File: config.mk
export PLATFORM = asap7
export DESIGN_NAME = out_bus_arbiter
export DESIGN_NICKNAME = d
export VERILOG_FILES = /design/src/rtl/out_bus_arbiter_pkg.sv /design/src/rtl/out_bus_watchdog.sv /design/src/rtl/out_bus_arbiter.sv
export SDC_FILE = /design/constraint.sdc
export NUM_CORES = 1
export LEC_CHECK = 0
export ABC_AREA = 1
export BUFFER_PORTS_ARGS = -buffer_cell BUFx2_ASAP7_75t_R
export CAP_MARGIN = 30
export CORE_MARGIN = 1.5
export CORE_UTILIZATION = 28
export CORNER = WC
export CTS_CLUSTER_DIAMETER = 40
export CTS_CLUSTER_SIZE = 8
export DETAILED_ROUTE_END_ITERATION = 10
export PLACE_DENSITY = 0.53
export SYNTH_ARGS = -nofsm -noshare
export SYNTH_HDL_FRONTEND = slang
export SYNTH_SLANG_ARGS = --single-unit
File: constraint.sdc
# times in ps, capacitances in fF
create_clock -name clk -period 415 [get_ports clk]
set_input_delay 20.75 -clock clk [delete_from_list [all_inputs] [get_ports clk]]
set_output_delay 20.75 -clock clk [all_outputs]
set_load 1 [all_outputs]
File: src/rtl/out_bus_arbiter_pkg.sv
// out_bus_arbiter_pkg
// Shared types and constants for the outbound serial bus arbiter.
//   out_arb_state_t : arbiter FSM states
//   bus_src_t       : identity of the shift register that owns the bus
//   OUT_BUS_NUM_BYTES_DEFAULT : default number of bytes per transfer
package out_bus_arbiter_pkg;

    typedef enum logic [2:0] {
        IDLE    = 3'd0,
        SEND    = 3'd1,
        SHIFT   = 3'd2,
        RELEASE = 3'd3,
        DONE    = 3'd4
    } out_arb_state_t;

    typedef enum logic [1:0] {
        SRC_NONE = 2'd0,
        SRC_MAR  = 2'd1,
        SRC_MDR  = 2'd2,
        SRC_PC   = 2'd3
    } bus_src_t;

    localparam int OUT_BUS_NUM_BYTES_DEFAULT = 2;

endpackage

File: src/rtl/out_bus_watchdog.sv
// out_bus_watchdog
// Counts consecutive cycles the arbiter spends waiting on the Arduino
// handshake and flags a sticky error when the limit is reached.
// Ports:
//   clk, rst  : clock and synchronous active-high reset
//   active    : arbiter is in a handshake wait state (SEND or RELEASE)
//   restart   : arbiter state changes this cycle; the count starts over
//   expire    : this is the TIMEOUT_CYCLES-th consecutive wait cycle
//   error     : sticky timeout flag, cleared only by rst
module out_bus_watchdog #(
    parameter int TIMEOUT_CYCLES = 255
) (
    input  logic clk,
    input  logic rst,
    input  logic active,
    input  logic restart,
    output logic expire,
    output logic error
);

    localparam int W = (TIMEOUT_CYCLES > 1) ? $clog2(TIMEOUT_CYCLES) : 1;
    localparam logic [W-1:0] LIMIT_M1 = W'(TIMEOUT_CYCLES - 1);

    logic [W-1:0] cnt_r;
    logic         error_r;

    // Counter value N means N earlier wait cycles in the current state,
    // so the expiring cycle is the one that sees LIMIT-1.
    assign expire = active && (cnt_r == LIMIT_M1);
    assign error  = error_r;

    // Wait-cycle counter and sticky error flag.
    always_ff @(posedge clk) begin
        if (rst) begin
            cnt_r   <= '0;
            error_r <= 1'b0;
        end else begin
            if (!active || restart || expire) begin
                cnt_r <= '0;
            end else begin
                cnt_r <= cnt_r + W'(1);
            end
            if (expire) begin
                error_r <= 1'b1;
            end else begin
                error_r <= error_r;
            end
        end
    end

endmodule

File: src/rtl/out_bus_arbiter.sv
// out_bus_arbiter
// Arbitrates the CPU's 8-bit outbound serial bus between the MAR, MDR and
// PC shift registers (fixed priority MAR > MDR > PC), offers each byte to
// the Arduino with a valid/ready handshake, strobes the owner's shift-out
// between bytes and pulses a per-source done when the transfer completes.
// Optional build macro: OUT_BUS_TIMEOUT_EN adds a handshake watchdog that
// aborts a stalled transfer and raises a sticky error.
// Ports:
//   clk, rst                    : clock, synchronous active-high reset
//   req_mar/req_mdr/req_pc      : level requests from the control FSM
//   ard_receive_ready           : Arduino captured the offered byte (level)
//   bus_mar/bus_mdr/bus_pc      : one-hot bus select, all 0 when idle
//   *_shift_out                 : one-cycle shift strobe to the owner
//   byte_valid                  : a byte is being offered on out_bus
//   done_mar/done_mdr/done_pc   : one-cycle completion pulse
//   busy                        : a transfer is in progress
//   error                       : sticky handshake timeout
module out_bus_arbiter
    import out_bus_arbiter_pkg::*;
#(
    parameter int NUM_BYTES      = OUT_BUS_NUM_BYTES_DEFAULT,
    parameter int TIMEOUT_CYCLES = 255
) (
    input  logic clk,
    input  logic rst,
    input  logic req_mar,
    input  logic req_mdr,
    input  logic req_pc,
    input  logic ard_receive_ready,
    output logic bus_mar,
    output logic bus_mdr,
    output logic bus_pc,
    output logic mar_shift_out,
    output logic mdr_shift_out,
    output logic pc_shift_out,
    output logic byte_valid,
    output logic done_mar,
    output logic done_mdr,
    output logic done_pc,
    output logic busy,
    output logic error
);

    localparam int CNT_W = (NUM_BYTES > 1) ? $clog2(NUM_BYTES) : 1;
    localparam logic [CNT_W-1:0] LAST_CNT = CNT_W'(NUM_BYTES - 1);

    out_arb_state_t   state_r, state_s;
    bus_src_t         owner_r, owner_s;
    logic [CNT_W-1:0] cnt_r, cnt_s;
    logic             timeout_s;
    logic             sel_on_s;
    logic             shift_on_s;

`ifdef OUT_BUS_TIMEOUT_EN
    logic wait_s;
    logic restart_s;

    assign wait_s    = (state_r == SEND) || (state_r == RELEASE);
    assign restart_s = (state_s != state_r);

    out_bus_watchdog #(
        .TIMEOUT_CYCLES(TIMEOUT_CYCLES)
    ) u_watchdog (
        .clk    (clk),
        .rst    (rst),
        .active (wait_s),
        .restart(restart_s),
        .expire (timeout_s),
        .error  (error)
    );
`else
    // No watchdog: never abort, and error is constant 0. The limit is only
    // referenced so the parameter stays part of the interface.
    assign timeout_s = 1'b0;
    assign error     = (TIMEOUT_CYCLES < 1) & 1'b0;
`endif

    // State, owner and byte-count registers.
    always_ff @(posedge clk) begin
        if (rst) begin
            state_r <= IDLE;
            owner_r <= SRC_NONE;
            cnt_r   <= '0;
        end else begin
            state_r <= state_s;
            owner_r <= owner_s;
            cnt_r   <= cnt_s;
        end
    end

    // Next-state, owner and byte-count logic.
    always_comb begin
        state_s = state_r;
        owner_s = owner_r;
        cnt_s   = cnt_r;
        if (timeout_s) begin
            state_s = IDLE;
            owner_s = SRC_NONE;
            cnt_s   = '0;
        end else begin
            case (state_r)
                IDLE: begin
                    cnt_s = '0;
                    if (req_mar) begin
                        owner_s = SRC_MAR;
                        state_s = SEND;
                    end else if (req_mdr) begin
                        owner_s = SRC_MDR;
                        state_s = SEND;
                    end else if (req_pc) begin
                        owner_s = SRC_PC;
                        state_s = SEND;
                    end else begin
                        owner_s = SRC_NONE;
                        state_s = IDLE;
                    end
                end
                SEND: begin
                    if (ard_receive_ready) begin
                        state_s = SHIFT;
                    end else begin
                        state_s = SEND;
                    end
                end
                SHIFT: begin
                    state_s = RELEASE;
                end
                RELEASE: begin
                    // Waiting for ready to fall keeps one long ready level
                    // from being counted as two bytes.
                    if (ard_receive_ready) begin
                        state_s = RELEASE;
                    end else if (cnt_r == LAST_CNT) begin
                        state_s = DONE;
                    end else begin
                        cnt_s   = cnt_r + CNT_W'(1);
                        state_s = SEND;
                    end
                end
                DONE: begin
                    state_s = IDLE;
                end
                default: begin
                    state_s = IDLE;
                    owner_s = SRC_NONE;
                    cnt_s   = '0;
                end
            endcase
        end
    end

    // Output decode from registered state and owner only.
    always_comb begin
        sel_on_s   = 1'b0;
        shift_on_s = 1'b0;
        byte_valid = 1'b0;
        busy       = (state_r != IDLE);
        case (state_r)
            SEND: begin
                sel_on_s   = 1'b1;
                byte_valid = 1'b1;
            end
            SHIFT: begin
                sel_on_s   = 1'b1;
                // The last byte stays in place; never shift past it.
                shift_on_s = (cnt_r != LAST_CNT);
            end
            RELEASE: begin
                sel_on_s = 1'b1;
            end
            default: begin
                sel_on_s = 1'b0;
            end
        endcase
        bus_mar       = sel_on_s && (owner_r == SRC_MAR);
        bus_mdr       = sel_on_s && (owner_r == SRC_MDR);
        bus_pc        = sel_on_s && (owner_r == SRC_PC);
        mar_shift_out = shift_on_s && (owner_r == SRC_MAR);
        mdr_shift_out = shift_on_s && (owner_r == SRC_MDR);
        pc_shift_out  = shift_on_s && (owner_r == SRC_PC);
        done_mar      = (state_r == DONE) && (owner_r == SRC_MAR);
        done_mdr      = (state_r == DONE) && (owner_r == SRC_MDR);
        done_pc       = (state_r == DONE) && (owner_r == SRC_PC);
    end

endmodule

File: asap7_excerpts/config.mk
# Some lines of asap7/config.mk
# A value set with ?= is a default, which the design's own settings replace.
export DONT_USE_CELLS          = *x1p*_ASAP7* *xp*_ASAP7*
export DONT_USE_CELLS          += SDF* ICG*
export IO_PLACER_H             ?= M4
export IO_PLACER_V             ?= M5
export MIN_ROUTING_LAYER       ?= M2
export MIN_CLK_ROUTING_LAYER   ?= M4
export MAX_ROUTING_LAYER       ?= M7
File: asap7_excerpts/tech.lef
# Some lines of asap7/lef/asap7_tech_1x_201209.lef
LAYER M2
  TYPE ROUTING ;
  DIRECTION HORIZONTAL ;
  WIDTH 0.018 ;
  PITCH 0.045 0.036 ;
END M2
LAYER M3
  TYPE ROUTING ;
  DIRECTION VERTICAL ;
  PITCH 0.036 ;
  WIDTH 0.018 ;
END M3
LAYER M4
  TYPE ROUTING ;
  DIRECTION HORIZONTAL ;
  PITCH 0.048 ;
  WIDTH 0.024 ;
END M4
LAYER M5
  TYPE ROUTING ;
  DIRECTION VERTICAL ;
  PITCH 0.048 ;
  WIDTH 0.024 ;
END M5
LAYER M6
  TYPE ROUTING ;
  DIRECTION HORIZONTAL ;
  PITCH 0.064 ;
  WIDTH 0.032 ;
END M6
LAYER M7
  TYPE ROUTING ;
  DIRECTION VERTICAL ;
  PITCH 0.064 ;
  WIDTH 0.032 ;
  TYPE ROUTING ;
  DIRECTION VERTICAL ;
END M7
# Some lines of asap7/lef/asap7sc7p5t_28_R_1x_220121a.lef
SITE asap7sc7p5t
  CLASS CORE ;
  SIZE 0.054 BY 0.270 ;
END asap7sc7p5t
File: asap7_excerpts/setRC.tcl
# Some lines of asap7/setRC.tcl
# kohm/um and fF/um, for estimates until the routed wires are extracted.
set_layer_rc -layer M2 -resistance 4.62311E-02 -capacitance 1.84542E-01
set_layer_rc -layer M3 -resistance 3.63251E-02 -capacitance 1.53955E-01
set_layer_rc -layer M4 -resistance 2.03083E-02 -capacitance 1.89434E-01
set_layer_rc -layer M5 -resistance 1.93005E-02 -capacitance 1.71593E-01
set_layer_rc -layer M6 -resistance 1.18619E-02 -capacitance 1.76146E-01
set_layer_rc -layer M7 -resistance 1.25311E-02 -capacitance 1.47030E-01
set_wire_rc -signal -resistance 3.23151E-02 -capacitance 1.73323E-01
set_wire_rc -clock -resistance 5.13971E-02 -capacitance 1.44549E-01
File: asap7_excerpts/cells.lib
/* An excerpt, not the whole library; the values are those that the flow read. Cells: for some kinds
   of gate, the type with the most total area after synthesis (run 1). Some cells of the worst setup
   path after layout (run 1) are included. Some of that path's arcs have their delay table, in full.
   Further tables are examples, with their first few index points only. All files have the units and
   conditions of the first. Everything else is left out. */
/* asap7/lib/NLDM/asap7sc7p5t_AO_RVT_SS_nldm_211120.lib.gz */
library (asap7sc7p5t_AO_RVT_SS_nldm_211120) {
  delay_model : table_lookup;
  capacitive_load_unit (1,ff);
  leakage_power_unit : "1pW";
  time_unit : "1ps";
  voltage_unit : "1V";
  input_threshold_pct_fall : 50;
  input_threshold_pct_rise : 50;
  nom_temperature : 100;
  nom_voltage : 0.63;
  output_threshold_pct_fall : 50;
  output_threshold_pct_rise : 50;
  slew_lower_threshold_pct_fall : 10;
  slew_lower_threshold_pct_rise : 10;
  slew_upper_threshold_pct_fall : 90;
  slew_upper_threshold_pct_rise : 90;
  operating_conditions (PVT_0P63V_100C) {
    process : 1;
    temperature : 100;
    voltage : 0.63;
  }
  cell (AOI21x1_ASAP7_75t_R) {
    area : 0.11664;
    leakage_power () {
      value : 1808.77;
    }
    pin (Y) {
      direction : output;
      function : "(!A1 * !B) + (!A2 * !B)";
      max_capacitance : 23.04;
    }
    pin (A1) {
      direction : input;
      capacitance : 1.02945;
    }
    pin (A2) {
      direction : input;
      capacitance : 0.885352;
    }
    pin (B) {
      direction : input;
      capacitance : 1.06635;
    }
  }
}
/* asap7/lib/NLDM/asap7sc7p5t_INVBUF_RVT_SS_nldm_220122.lib.gz */
library (asap7sc7p5t_INVBUF_RVT_SS_nldm_211120) {
  lu_table_template (delay_template_7x7_x1) {
    variable_1 : input_net_transition;
    variable_2 : total_output_net_capacitance;
  }
  cell (BUFx2_ASAP7_75t_R) {
    area : 0.0729;
    pin (Y) {
      direction : output;
      function : "A";
      max_capacitance : 92.16;
      timing () {
        related_pin : "A";
        timing_sense : positive_unate;
        timing_type : combinational;
        cell_rise (delay_template_7x7_x1) {
          index_1 ("5, 10, 20, 40, 80, 160, 320");
          index_2 ("1.44, 2.88, 5.76, 11.52, 23.04, 46.08, 92.16");
          values ( \
            "24.4071, 29.7048, 39.3654, 58.0474, 95.0163, 168.819, 316.285", \
            "26.3042, 31.6256, 41.1868, 59.9505, 96.839, 170.67, 318.201", \
            "29.897, 35.1704, 44.8399, 63.53, 100.531, 174.337, 321.807", \
            "36.702, 41.9959, 51.6744, 70.2806, 107.291, 181.112, 328.579", \
            "46.8935, 52.3365, 62.1418, 80.8792, 117.768, 191.583, 339.081", \
            "60.9308, 66.7068, 76.5867, 95.437, 132.318, 205.994, 353.48", \
            "79.8397, 86.3696, 96.8407, 115.442, 152.355, 226.391, 373.977" \
          );
        }
      }
    }
    pin (A) {
      direction : input;
      capacitance : 0.5065;
    }
  }
  cell (INVx1_ASAP7_75t_R) {
    area : 0.04374;
    leakage_power () {
      value : 707.158;
    }
    pin (Y) {
      direction : output;
      function : "!A";
      max_capacitance : 46.08;
      timing () {
        related_pin : "A";
        timing_sense : negative_unate;
        timing_type : combinational;
        cell_rise (delay_template_7x7_x1) {
          index_1 ("5, 10, 20, 40, 80, 160, 320");
          index_2 ("0.72, 1.44, 2.88, 5.76, 11.52, 23.04, 46.08");
          values ( \
            "9.93603, 14.6233, 23.8787, 42.3144, 79.1168, 152.711, 299.817", \
            "11.7055, 16.4251, 25.6911, 44.1006, 80.8881, 154.471, 301.598", \
            "15.21, 20.0288, 29.3156, 47.7034, 84.4857, 158.116, 305.027", \
            "20.1677, 26.8262, 36.9058, 55.3468, 92.0173, 165.379, 312.396", \
            "26.7299, 36.0015, 49.924, 70.5385, 107.323, 180.453, 327.172", \
            "35.0102, 47.861, 67.3146, 96.2208, 137.845, 211.234, 357.597", \
            "45.5214, 63.2034, 89.6068, 130.32, 188.379, 272.288, 419.513" \
          );
        }
      }
    }
    pin (A) {
      direction : input;
      capacitance : 0.578766;
    }
  }
}
/* asap7/lib/NLDM/asap7sc7p5t_OA_RVT_SS_nldm_211120.lib.gz */
library (asap7sc7p5t_OA_RVT_SS_nldm_211120) {
  cell (OAI21x1_ASAP7_75t_R) {
    area : 0.11664;
    leakage_power () {
      value : 1909.21;
    }
    pin (Y) {
      direction : output;
      function : "(!A1 * !A2) + (!B)";
      max_capacitance : 46.08;
    }
    pin (A1) {
      direction : input;
      capacitance : 1.02824;
    }
    pin (A2) {
      direction : input;
      capacitance : 0.874367;
    }
    pin (B) {
      direction : input;
      capacitance : 1.16756;
    }
  }
}
/* asap7/lib/NLDM/asap7sc7p5t_SEQ_RVT_SS_nldm_220123.lib */
library (asap7sc7p5t_SEQ_RVT_SS_nldm_220123) {
  power_lut_template (passive_power_template_7x1) {
    variable_1 : input_transition_time;
  }
  cell (DFFHQNx1_ASAP7_75t_R) {
    area : 0.2916;
    leakage_power () {
      value : 3148.24;
    }
    pin (QN) {
      direction : output;
      function : "IQN";
      max_capacitance : 46.08;
    }
    pin (CLK) {
      direction : input;
      capacitance : 0.446638;
      internal_power () {
        when : "(!D * !QN)";
        fall_power (passive_power_template_7x1) {
          index_1 ("5, 10");
          values ( \
            "0.451302, 0.449199" \
          );
        }
      }
    }
    pin (D) {
      direction : input;
      capacitance : 0.524726;
    }
    ff (IQN,IQNN) {
      clocked_on : "CLK";
      next_state : "!D";
    }
  }
}
/* asap7/lib/NLDM/asap7sc7p5t_SIMPLE_RVT_SS_nldm_211120.lib.gz */
library (asap7sc7p5t_SIMPLE_RVT_SS_nldm_211120) {
  cell (AND3x1_ASAP7_75t_R) {
    area : 0.08748;
    leakage_power () {
      value : 1507.8;
    }
    pin (Y) {
      direction : output;
      function : "(A * B * C)";
      max_capacitance : 46.08;
    }
    pin (A) {
      direction : input;
      capacitance : 0.548668;
    }
    pin (B) {
      direction : input;
      capacitance : 0.511133;
    }
    pin (C) {
      direction : input;
      capacitance : 0.510343;
    }
  }
}
# After elaboration in Yosys (flattened, before gate mapping)
# Cells that the tools add are included.
# totals
rom_bits,0
mem_bits_rw,0
output_inout_bits,12
reg_bits,6
n_memories,0
latchBits,0
# classes
n_eq_ne,8
shifts,0
n_mux,17
reduce_logical,15
n_mul,0
magnitude_cmp,0
n_div,0
addsub,1
n_bitwise,2
# op_table
operator,n
$pmux W3 S4,1
$logic_and A1 B1 Y1,9
$mux W1,8
$mux W2,4
$eq A3 B2 Y1 const B,2
$mux W3,2
$reduce_or A3 Y1,2
$eq A2 B2 Y1 const B,2
$pmux W2 S2,1
$reduce_or A4 Y1,1
$eq A3 B1 Y1 const B,1
$eq A3 B3 Y1 const B,1
$logic_not A3 Y1,1
$reduce_bool A3 Y1,1
$eq A2 B1 Y1 const B,1
$ne A2 B2 Y1 const B,1
$not A1 Y1,2
$pmux W1 S2,1
$reduce_and A2 Y1,1
$add A1 B1 Y1 const B,1

# Longest topological paths before layout
# Gate-level depths: netlist (run 1).
# depth
ltp_word,4
depth_mapped,5

# Worst setup path before layout (run 1)
# No wires, ideal clock.
# synth_path
path_type,reg2reg
startpoint,reg state_r[0]
endpoint,reg state_r[1]
arrival_ps,278.1
period_less_slack_ps,286.0
stages_incl_launch_ff,6
setup_time_ps,7.9
t_required_ps,407.1
path_slack_ps,129.0
cell_sequence,DFFHQNx1 -> INVx3 -> OAI21x1 -> INVx3 -> OA211x2 -> BUFx6f
# synth_via
elab_chain_cells,2
elab_cells_between_ends,5
classes_between,3 x eq/ne; 1 x mux; 1 x reduce/logical
# synth_rtl
element,line_no,source
from (decl),out_bus_arbiter.sv:47,"out_arb_state_t state_r, state_s;"
from (signal assigned),out_bus_arbiter.sv:85,state_r <= state_s;
"$eq A3 B2 Y1, or another cell as far along",out_bus_arbiter.sv:101,case (state_r)
$pmux W3 S4 *,out_bus_arbiter.sv:101,
# Mark *: on every way between the ends. The rest lies on a longest branch, timed or not.
# A chain may end at the register's enable or synchronous reset.

# Worst setup path after layout (run 1)
# layout_path
startpoint,reg state_r[2]
endpoint,out done_mar
# layout_via
elab_chain_cells,2
# layout_rtl
element,line_no,source
$eq A3 B3 Y1,out_bus_arbiter.sv:181,done_mar = (state_r == DONE) && (owner_r == SRC_MAR);
$logic_and A1 B1 Y1,out_bus_arbiter.sv:181,
to (decl),out_bus_arbiter.sv:37,"output logic done_mar,"
# No other way between the ends.

# The excerpt's cells in the synthesized netlist (run 1)
# synth_cell_usage
lib_cell,n,area_um2
DFFHQNx1,6,1.750
AND3x1,11,0.962
AOI21x1,6,0.700
OAI21x1,5,0.583
INVx1,9,0.394
BUFx2,2,0.146
types not in the excerpt (16),20,1.939
all cells,59,6.474

# Slew, load and delay along the final worst setup path (run 1)
# With extracted wires. A load is pins plus wire; the timer also models wire resistance, so a delay can differ from the table's value at that load.
# layout_launch
path_type,reg2out
launch_clk_at_ps,52.0
# layout_arcs
lib_cell,arc,edge_in_out,wire_delay_in_ps,input_transition_ps,output_load_fF,cell_delay_ps,out_arrival_ps
DFFHQNx1,CLK->QN,rise->fall,0.0,19.5,6.39,117.8,169.8
INVx1,A->Y,fall->rise,0.5,89.7,0.57,25.7,196.0
AND3x2,A->Y,rise->rise,0.0,31.2,5.13,61.9,258.0
AND3x1,A->Y,rise->rise,0.4,50.9,0.60,43.7,302.1
BUFx2,A->Y,rise->rise,0.0,19.8,1.28,29.2,331.4
# layout_capture
arrival_ps,331.5
t_required_ps,394.2
path_slack_ps,62.7

==> flow_metrics.env, run 1 <==
export IMPL_outcome="completed"
export IMPL_crit_slowest_cell="DFFHQNx1"
export IMPL_syn_nets=65
export IMPL_place_area_um2=8.25
export IMPL_grt_max_degree=9
export IMPL_crit_chain="INVx1 > AND3x2 > AND3x1 > BUFx2"
export IMPL_synth_seq_cells=6
export IMPL_dpl_hpwl_um=111
export IMPL_htree_levels=1
export IMPL_io_pins=18
export IMPL_numPortBuffers=16
export IMPL_synthCells=59
export IMPL_grt_pass1_vias=490
export IMPL_setup_ws_ps=62.7
export IMPL_die_h_um=7.81
export IMPL_finalClockSkew_ps=3.04
export IMPL_min_period_ps=352
export IMPL_critPathKind="register to output pin"
export IMPL_final_cell_mix="BUFx2 (20), AND3x1 (11), INVx1 (9)"
export IMPL_layout_drive_gt1_share=0.347
export IMPL_post_route_util=0.392
export IMPL_fin_crit_sh=0.849
export IMPL_rr_worst_depth=4
export IMPL_timing_reg2reg_setup_slack_ps=142
export IMPL_powerDensity_mw_per_mm2=4960
export IMPL_vdd_drop_max_uv=1150
export IMPL_grt_usage=0.0288
export IMPL_worst_slew_margin_rel=0.657
export IMPL_critPathMaxStageDelay_ps=118
export IMPL_whs_path_depth=3
export IMPL_clk_pin_slew_ps=20
export IMPL_wl_per_cell_um=1.20
export IMPL_dr_total_vias=513
export IMPL_syn_mean_instance_area_um2=0.110
export IMPL_start_util=0.297
export IMPL_dieArea_um2=61.0
export IMPL_holdPathEnd="state_r[0]"
export IMPL_drc=0
export IMPL_drt_vias_per_instance=4.71
export IMPL_synth_seq_area_share=0.270
export IMPL_core_area_um2=21.8
export IMPL_clk_path_buf_depth=2
export IMPL_rr_endpoint="state_r[1]"
export IMPL_die_w_um=7.81
export IMPL_antenna_cells=0
export IMPL_layout_commonest_cell="BUFx2"
export IMPL_final_antenna_net_count=0
export IMPL_fin_hold_ws_ps=9.96
export IMPL_numCtsBuffers=3
export IMPL_cts_sinks=6
export IMPL_n_fill_cell=129
export IMPL_worstHoldStart="req_mar"
export IMPL_clock_latency_ps=52
export IMPL_hold_viol=0
export IMPL_gp_congestion=0.466
export IMPL_nNetsFinal=83
export IMPL_drt_first_pass_iters=2
export IMPL_critPathLaunchType="register"
export IMPL_rsz0062_at_grt="false"
export IMPL_crit_fanout=8
export IMPL_synth_distinct_cells=22
export IMPL_wirelength_um=131
export IMPL_yosys_warnings=1
export IMPL_overflow=0
export IMPL_syn_area_um2=6.47
export IMPL_tns_ps=0
export IMPL_ctsRootBufferMaster="BUFx2"
export IMPL_cap_violations=0
export IMPL_fin_area_um2=8.54
export IMPL_cp_end_kind="output pin"
export IMPL_startpoint="state_r[2]"
export IMPL_cp_arrival_ps=332
export IMPL_synthToLayoutAreaGrowth_pct=32.0
export IMPL_worstReg2RegStart="state_r[0]"
export IMPL_required_ps=394
export IMPL_pre_cts_ws_ps=123
export IMPL_slew_violations=0
export IMPL_p_leak_nw=95.9
export IMPL_rows=17
export IMPL_cts_setup_buffers=0
export IMPL_fmax_mhz=2840
export IMPL_drt_iter0_markers=24
export IMPL_setup_viol=0
export IMPL_holdCritPathClass="input pin to register"
export IMPL_cts_tree="built"
export IMPL_worst_slew_pin_slew_ps=110
export IMPL_grt_pass1_wl_um=216
[metrics by stage]
stage	total power [W]	instances
after global routing	0.0000444	109
after global placement	0.0000325	105
after floorplan	0.0000299	59
final	0.0000423	109
after detailed placement	0.0000326	105
after CTS	0.0000428	109
[where the power goes]
group / switching, W / leakage (nW) / internal, W
sequential: 0.00000200 / 16.3 / 0.0000155
combinational: 0.00000863 / 76.8 / 0.00000589
clock: 0.00000451 / 2.83 / 0.00000569
total: 0.0000151 / 95.9 / 0.0000271
[how the worst max path moves through the flow]
stage,endpoint
finish,done_mar
global route,done_pc
CTS,done_pc
detailed placement,done_pc
global placement,done_mar
floorplan,state_r[1]
[sequential cells by signal (all words and copies together), names as in the netlist]
name / flops
state_r: 3
cnt_r: 1
owner_r: 2
[cell families (layout without fill, tap and decap cells)]
family / after synthesis / count (layout) / share of synthesized area
simple gates: 23 / 23 / 0.342
buf+inv: 16 / 32 / 0.151
compound gates: 13 / 13 / 0.230
flops: 6 / 6 / 0.270
other cells: 1 / 1 / 0.00676
[worst max-delay path: cells and delay by family, from the launching register on]
family        cells  cell delay, ps
buf+inv           2              55
flops             1             118
simple gates      2             106
[layout make-up]
cell class / count / area, µm² / area share
sequential: 6 / 1.75 / 0.205
inverter: 12 / 0.598 / 0.0700
timing repair buffer: 17 / 1.24 / 0.145
multi-input combinational: 36 / 3.70 / 0.433
tie: 1 / 0.0437 / 0.00512
tap: 34 / 0.991 / 0.116
clock buffer: 3 / 0.219 / 0.0256
[synthesized netlist by cell type, drive strengths merged]
master / n / share of area
INV: 12 / 0.092
AND4: 1 / 0.016
NAND2: 3 / 0.041
TIELO: 1 / 0.0068
NOR2: 2 / 0.027
OR2: 1 / 0.014
OA211: 1 / 0.018
BUF: 4 / 0.059
NAND3: 1 / 0.025
NOR3: 1 / 0.025
OAI21: 5 / 0.090
AO21: 1 / 0.014
DFFHQN: 6 / 0.27
OR3: 1 / 0.014
AND3: 12 / 0.16
AND5: 1 / 0.018
AOI21: 6 / 0.11
[per-layer routing]
metal  vias up  wire length, µm  global-route usage
M7           -                0                   0
M6           0                0                   0
M5           0                8              0.0210
M4           7               16              0.0158
M3          25               47              0.0414
M2         256               58              0.0665
M1         225                -                   -
[repair_timing]
item,in CTS,in global routing
endpoints found under the hold margin,3,0
hold buffers,1,0
resized for setup,0,0
(Power assumes the default switching activity.)
==> inputs of run 2 (changes only) <==
Settings changed: PLACE_DENSITY 0.53 to 0.55.
Clock period 415 ps to 290 ps, I/O delays scaled along.
==> flow_metrics.env, run 2 (same netlist as run 1, synthesis figures left out) <==
export IMPL_layout_commonest_cell="BUFx2"
export IMPL_clk_pin_slew_ps=20
export IMPL_largest_register="state_r"
export IMPL_htree_levels=1
export IMPL_worst_slew_margin_rel=0.722
export IMPL_crit_slowest_cell="DFFHQNx1"
export IMPL_startpoint="state_r[1]"
export IMPL_drt_first_pass_iters=2
export IMPL_final_antenna_net_count=0
export IMPL_fmax_mhz=3150
export IMPL_fin_hold_ws_ps=0.716
export IMPL_setup_ws_ps=-27.7
export IMPL_cap_violations=0
export IMPL_endpoint="pc_shift_out"
export IMPL_min_period_ps=318
export IMPL_overflow=0
export IMPL_post_route_util=0.452
export IMPL_clock_latency_ps=53
export IMPL_fin_crit_sh=1.10
export IMPL_cp_end_kind="output pin"
export IMPL_crit_family="simple AND/OR/NAND/NOR gates"
export IMPL_drt_iter0_markers=5
export IMPL_crit_fanout=4
export IMPL_grt_usage=0.0333
export IMPL_die_h_um=7.81
export IMPL_n_fill_cell=117
export IMPL_cp_depth=4
export IMPL_outcome="complete, but fails checks"
export IMPL_layout_drive_gt1_share=0.455
export IMPL_vdd_drop_max_uv=2140
export IMPL_worst_slew_pin_slew_ps=88.9
export IMPL_crit_chain="INVx2 > AND4x1 > AND3x1 > BUFx3"
export IMPL_rsz0062_at_grt="true"
export IMPL_numPortBuffers=16
export IMPL_largestRegisters="state_r x3, owner_r x2, cnt_r x1"
export IMPL_slew_violations=0
export IMPL_grt_pass1_vias=573
export IMPL_wirelength_um=145
export IMPL_cp_arrival_ps=303
export IMPL_synthToLayoutAreaGrowth_pct=52.2
export IMPL_hold_viol=0
export IMPL_final_cells=122
export IMPL_dpl_cell_count=107
export IMPL_antenna_cells=0
export IMPL_clk_path_buf_depth=2
export IMPL_timing_reg2reg_setup_slack_ps=2
export IMPL_rr_endpoint="cnt_r"
export IMPL_critPathLaunchType="register"
export IMPL_grt_pass1_wl_um=248
export IMPL_finalClockSkew_ps=3.42
export IMPL_start_util=0.297
export IMPL_final_cell_mix="BUFx2 (20), BUFx3 (12), AND3x1 (10)"
export IMPL_numCtsBuffers=3
export IMPL_violations="setup timing"
export IMPL_rows=17
export IMPL_powerDensity_mw_per_mm2=7000
export IMPL_required_ps=276
export IMPL_drt_vias_per_instance=4.62
export IMPL_largest_register_ffs=3
export IMPL_rr_worst_depth=6
export IMPL_die_w_um=7.81
export IMPL_p_leak_nw=129
export IMPL_io_pins=18
export IMPL_dpl_hpwl_um=115
export IMPL_dieArea_um2=61.0
export IMPL_gp_congestion=0.462
export IMPL_critPathKind="register to output pin"
export IMPL_grt_max_degree=8
export IMPL_worstReg2RegStart="state_r[1]"
export IMPL_cts_sinks=6
export IMPL_ctsRootBufferMaster="BUFx2"
export IMPL_nNetsFinal=96
export IMPL_holdCritPathClass="input pin to register"
export IMPL_dr_total_vias=564
export IMPL_core_area_um2=21.8
export IMPL_drc=0
export IMPL_wl_per_cell_um=1.19
export IMPL_setup_viol=11
export IMPL_critPathBufInv=2
export IMPL_critPathMaxStageDelay_ps=97
export IMPL_cts_tree="built"
run 2: cell count changes in the layout (fill, tap and decap cells not counted):
cell / delta
AND3x1: -1
AND3x4: +1
BUFx3: +12
BUFx6f: +1
run 2: worst min-delay path, stage by stage:
cell and delay (ps):
BUFx2 27, OAI21x1 20, AOI21x1 13
run 2: worst min path at each step:
| stage | from | endpoint | cells past startpoint |
|---|---|---|---|
| after global routing | req_mar | state_r[0] | 3 |
| after global placement | rst | cnt_r | 2 |
| after CTS | req_mar | state_r[0] | 3 |
| after floorplan | rst | cnt_r | 1 |
| after detailed placement | rst | owner_r[1] | 2 |
| final | req_mar | state_r[0] | 3 |
run 2: layout make-up:
class / instances / area, µm² / area share
clock buffer: 3 / 0.219 / 0.0222
inverter: 12 / 0.598 / 0.0607
multi-input combinational: 36 / 3.82 / 0.388
sequential: 6 / 1.75 / 0.178
tap: 34 / 0.991 / 0.101
tie: 1 / 0.0437 / 0.00444
timing repair buffer: 30 / 2.43 / 0.247
run 2: what timing repair did:
action	CTS	global route
hold endpoints to repair	3	0
gates resized for setup	15	1
setup buffers	9	3
pin swaps	0	2
endpoints found under the setup margin	11	13
hold buffers	1	0
run 2: stage by stage:
stage                     setup WS, ps  total power [W]  setup TNS [ps]  cell area (µm²)
after global routing             -42.9        0.0000720            -399             9.86
after detailed placement          9.56        0.0000470               0             8.40
after global placement            12.2        0.0000469               0             8.40
after floorplan                   4.00        0.0000428               0             6.47
after CTS                        -31.7        0.0000682            -276             9.70
final                            -27.7        0.0000689            -246             9.86
run 2: power breakdown:
group | internal [W] | total, W | switching, W
clock network | 0.00000815 | 0.0000150 | 0.00000683
logic | 0.0000146 | 0.0000294 | 0.0000147
registers | 0.0000222 | 0.0000246 | 0.00000236
total | 0.0000449 | 0.0000689 | 0.0000239
run 2: per-layer routing:
metal,GRT usage,share of wire,wire [µm]
M2,0.0677,0.40,58
M4,0.0234,0.17,25
M5,0.0217,0.048,7
M7,0,0,0
M3,0.0534,0.37,54
M6,0,0,0
==> inputs of run 3 (changes only) <==
Settings changed: CELL_PAD_IN_SITES_DETAIL_PLACEMENT from default to 1, CELL_PAD_IN_SITES_GLOBAL_PLACEMENT from default to 1, PLACE_DENSITY 0.55 to 0.69.
==> flow_metrics.env, run 3 (same netlist as run 1, synthesis figures left out) <==
export IMPL_n_fill_cell=170
export IMPL_cts_tree="built"
export IMPL_wl_per_cell_um=1.31
export IMPL_multi_input_area_um2=3.82
export IMPL_drt_iter0_markers=0
export IMPL_powerDensity_mw_per_mm2=7040
export IMPL_grt_max_degree=8
export IMPL_io_pins=18
export IMPL_gp_congestion=0.471
export IMPL_p_leak_nw=128
export IMPL_swShare=0.349
export IMPL_final_cells=123
export IMPL_crit_fanout=3
export IMPL_required_ps=276
export IMPL_clk_path_buf_depth=2
export IMPL_clk_pin_slew_ps=20
export IMPL_wirelength_um=161
export IMPL_antenna_cells=0
export IMPL_dpl_cell_count=106
export IMPL_rr_endpoint="cnt_r"
export IMPL_numPortBuffers=16
export IMPL_layout_commonest_cell="BUFx2"
export IMPL_clock_power_share=0.212
export IMPL_post_route_util=0.455
export IMPL_seqPwrFrac=0.341
export IMPL_worstReg2RegStart="state_r[0]"
export IMPL_hold_viol=0
export IMPL_violations="setup timing"
export IMPL_p_comb_frac=0.448
export IMPL_cap_violations=0
export IMPL_ctsRootBufferMaster="BUFx2"
export IMPL_largest_register_ffs=3
export IMPL_die_w_um=7.81
export IMPL_cp_arrival_ps=298
export IMPL_final_cell_mix="BUFx2 (23), AND3x1 (10), BUFx3 (10)"
export IMPL_drt_vias_per_instance=5.02
export IMPL_nNetsFinal=97
export IMPL_min_period_ps=312
export IMPL_largest_register="state_r"
export IMPL_critPathLaunchType="register"
export IMPL_worst_slew_pin_slew_ps=81.2
export IMPL_timing_reg2reg_setup_slack_ps=-2
export IMPL_rsz0062_at_grt="true"
export IMPL_p_sw_w=0.0000244
export IMPL_htree_levels=1
export IMPL_rows=17
export IMPL_regArea_um2=1.75
export IMPL_fmax_mhz=3200
export IMPL_intPower_w=0.0000453
export IMPL_final_antenna_net_count=0
export IMPL_holdPathEnd="state_r[0]"
export IMPL_whs_path_depth=3
export IMPL_fin_hold_ws_ps=2.38
export IMPL_dieArea_um2=61.0
export IMPL_total_power_w=0.0000698
export IMPL_synthToLayoutAreaGrowth_pct=53.1
export IMPL_start_util=0.297
export IMPL_drc=0
export IMPL_core_area_um2=21.8
export IMPL_cp_end_kind="output pin"
export IMPL_overflow=0
export IMPL_setup_ws_ps=-22.2
export IMPL_vdd_drop_max_uv=1680
export IMPL_fin_crit_sh=1.08
export IMPL_dr_total_vias=617
export IMPL_outcome="complete, but fails checks"
export IMPL_layout_drive_gt1_share=0.461
export IMPL_rr_worst_depth=8
export IMPL_grt_usage=0.0358
export IMPL_holdCritPathClass="input pin to register"
export IMPL_die_h_um=7.81
export IMPL_finalClockSkew_ps=3.20
export IMPL_worstHoldStart="req_mar"
export IMPL_dpl_hpwl_um=121
export IMPL_clock_latency_ps=52
export IMPL_critPathKind="register to output pin"
export IMPL_grt_pass1_wl_um=277
export IMPL_slew_violations=0
export IMPL_grt_pass1_vias=618
export IMPL_worst_slew_margin_rel=0.746
export IMPL_setup_viol=12
export IMPL_drt_first_pass_iters=1
export IMPL_cts_sinks=6
export IMPL_largestRegisters="state_r x3, owner_r x2, cnt_r x1"
export IMPL_numCtsBuffers=3
[run 3: cell types whose count changed in the layout (fill, tap and decap cells not counted)]
cell   change
INVx4      +1
INVx3      -1
BUFx3      -2
BUFx2      +3
[run 3: timing repair]
item / in CTS / in global routing
pin swaps: 2 / 1
cloned: 0 / 0
setup buffers: 11 / 2
endpoints found under the setup margin: 11 / 11
hold endpoints to repair: 3 / 0
gates resized for setup: 12 / 1
hold buffers: 1 / 0
[run 3: power groups by stage]
stage / clock (W) / combinational (W) / sequential, W
3_3_place_gp: 0 / 0.0000211 / 0.0000256
2_1_floorplan: 0 / 0.0000175 / 0.0000252
3_5_place_dp: 0 / 0.0000212 / 0.0000256
5_1_grt: 0.0000159 / 0.0000332 / 0.0000239
6_report: 0.0000148 / 0.0000312 / 0.0000238
4_1_cts: 0.0000150 / 0.0000297 / 0.0000237
[run 3: how the worst max path moves through the flow]
stage	cells after the start	startpoint	to
finish	4	state_r[1]	mar_shift_out
global route	4	state_r[1]	mar_shift_out
CTS	4	state_r[2]	done_pc
detailed placement	5	state_r[0]	bus_mdr
global placement	5	state_r[0]	bus_pc
floorplan	5	state_r[0]	state_r[1]
[run 3: through the flow]
| stage | setup TNS [ps] | setup slack (ps) | instance area, µm² |
|---|---|---|---|
| finish | -211 | -22.2 | 9.91 |
| detailed placement | 0 | 6.46 | 8.33 |
| CTS | -199 | -21.1 | 9.75 |
| global placement | 0 | 6.73 | 8.33 |
| floorplan | 0 | 4.00 | 6.47 |
| global route | -364 | -35.2 | 9.91 |
[run 3: critical path, cell delays in order, from the launching register on]
cell and delay, ps:
DFFHQNx1 94, INVx2 26, AND4x1 55, AND3x1 42
BUFx3 27
[run 3: metal layers]
metal	up-vias	share of wire	global-route usage	wire length (µm)
M1	253	-	-	-
M2	333	0.40	0.0690	64
M3	25	0.44	0.0671	71
M4	6	0.12	0.0241	20
M5	0	0.031	0.0161	5
M6	0	0	0	0
M7	-	0	0	0
[run 3: final cells by class]
cell class | instances | area share
clock buffers | 3 | 0.0221
inverters | 12 | 0.0618
multi-input cells | 36 | 0.385
flip-flops and latches | 6 | 0.176
well taps | 34 | 0.100
tie cells | 1 | 0.00441
repair buffers | 31 | 0.250
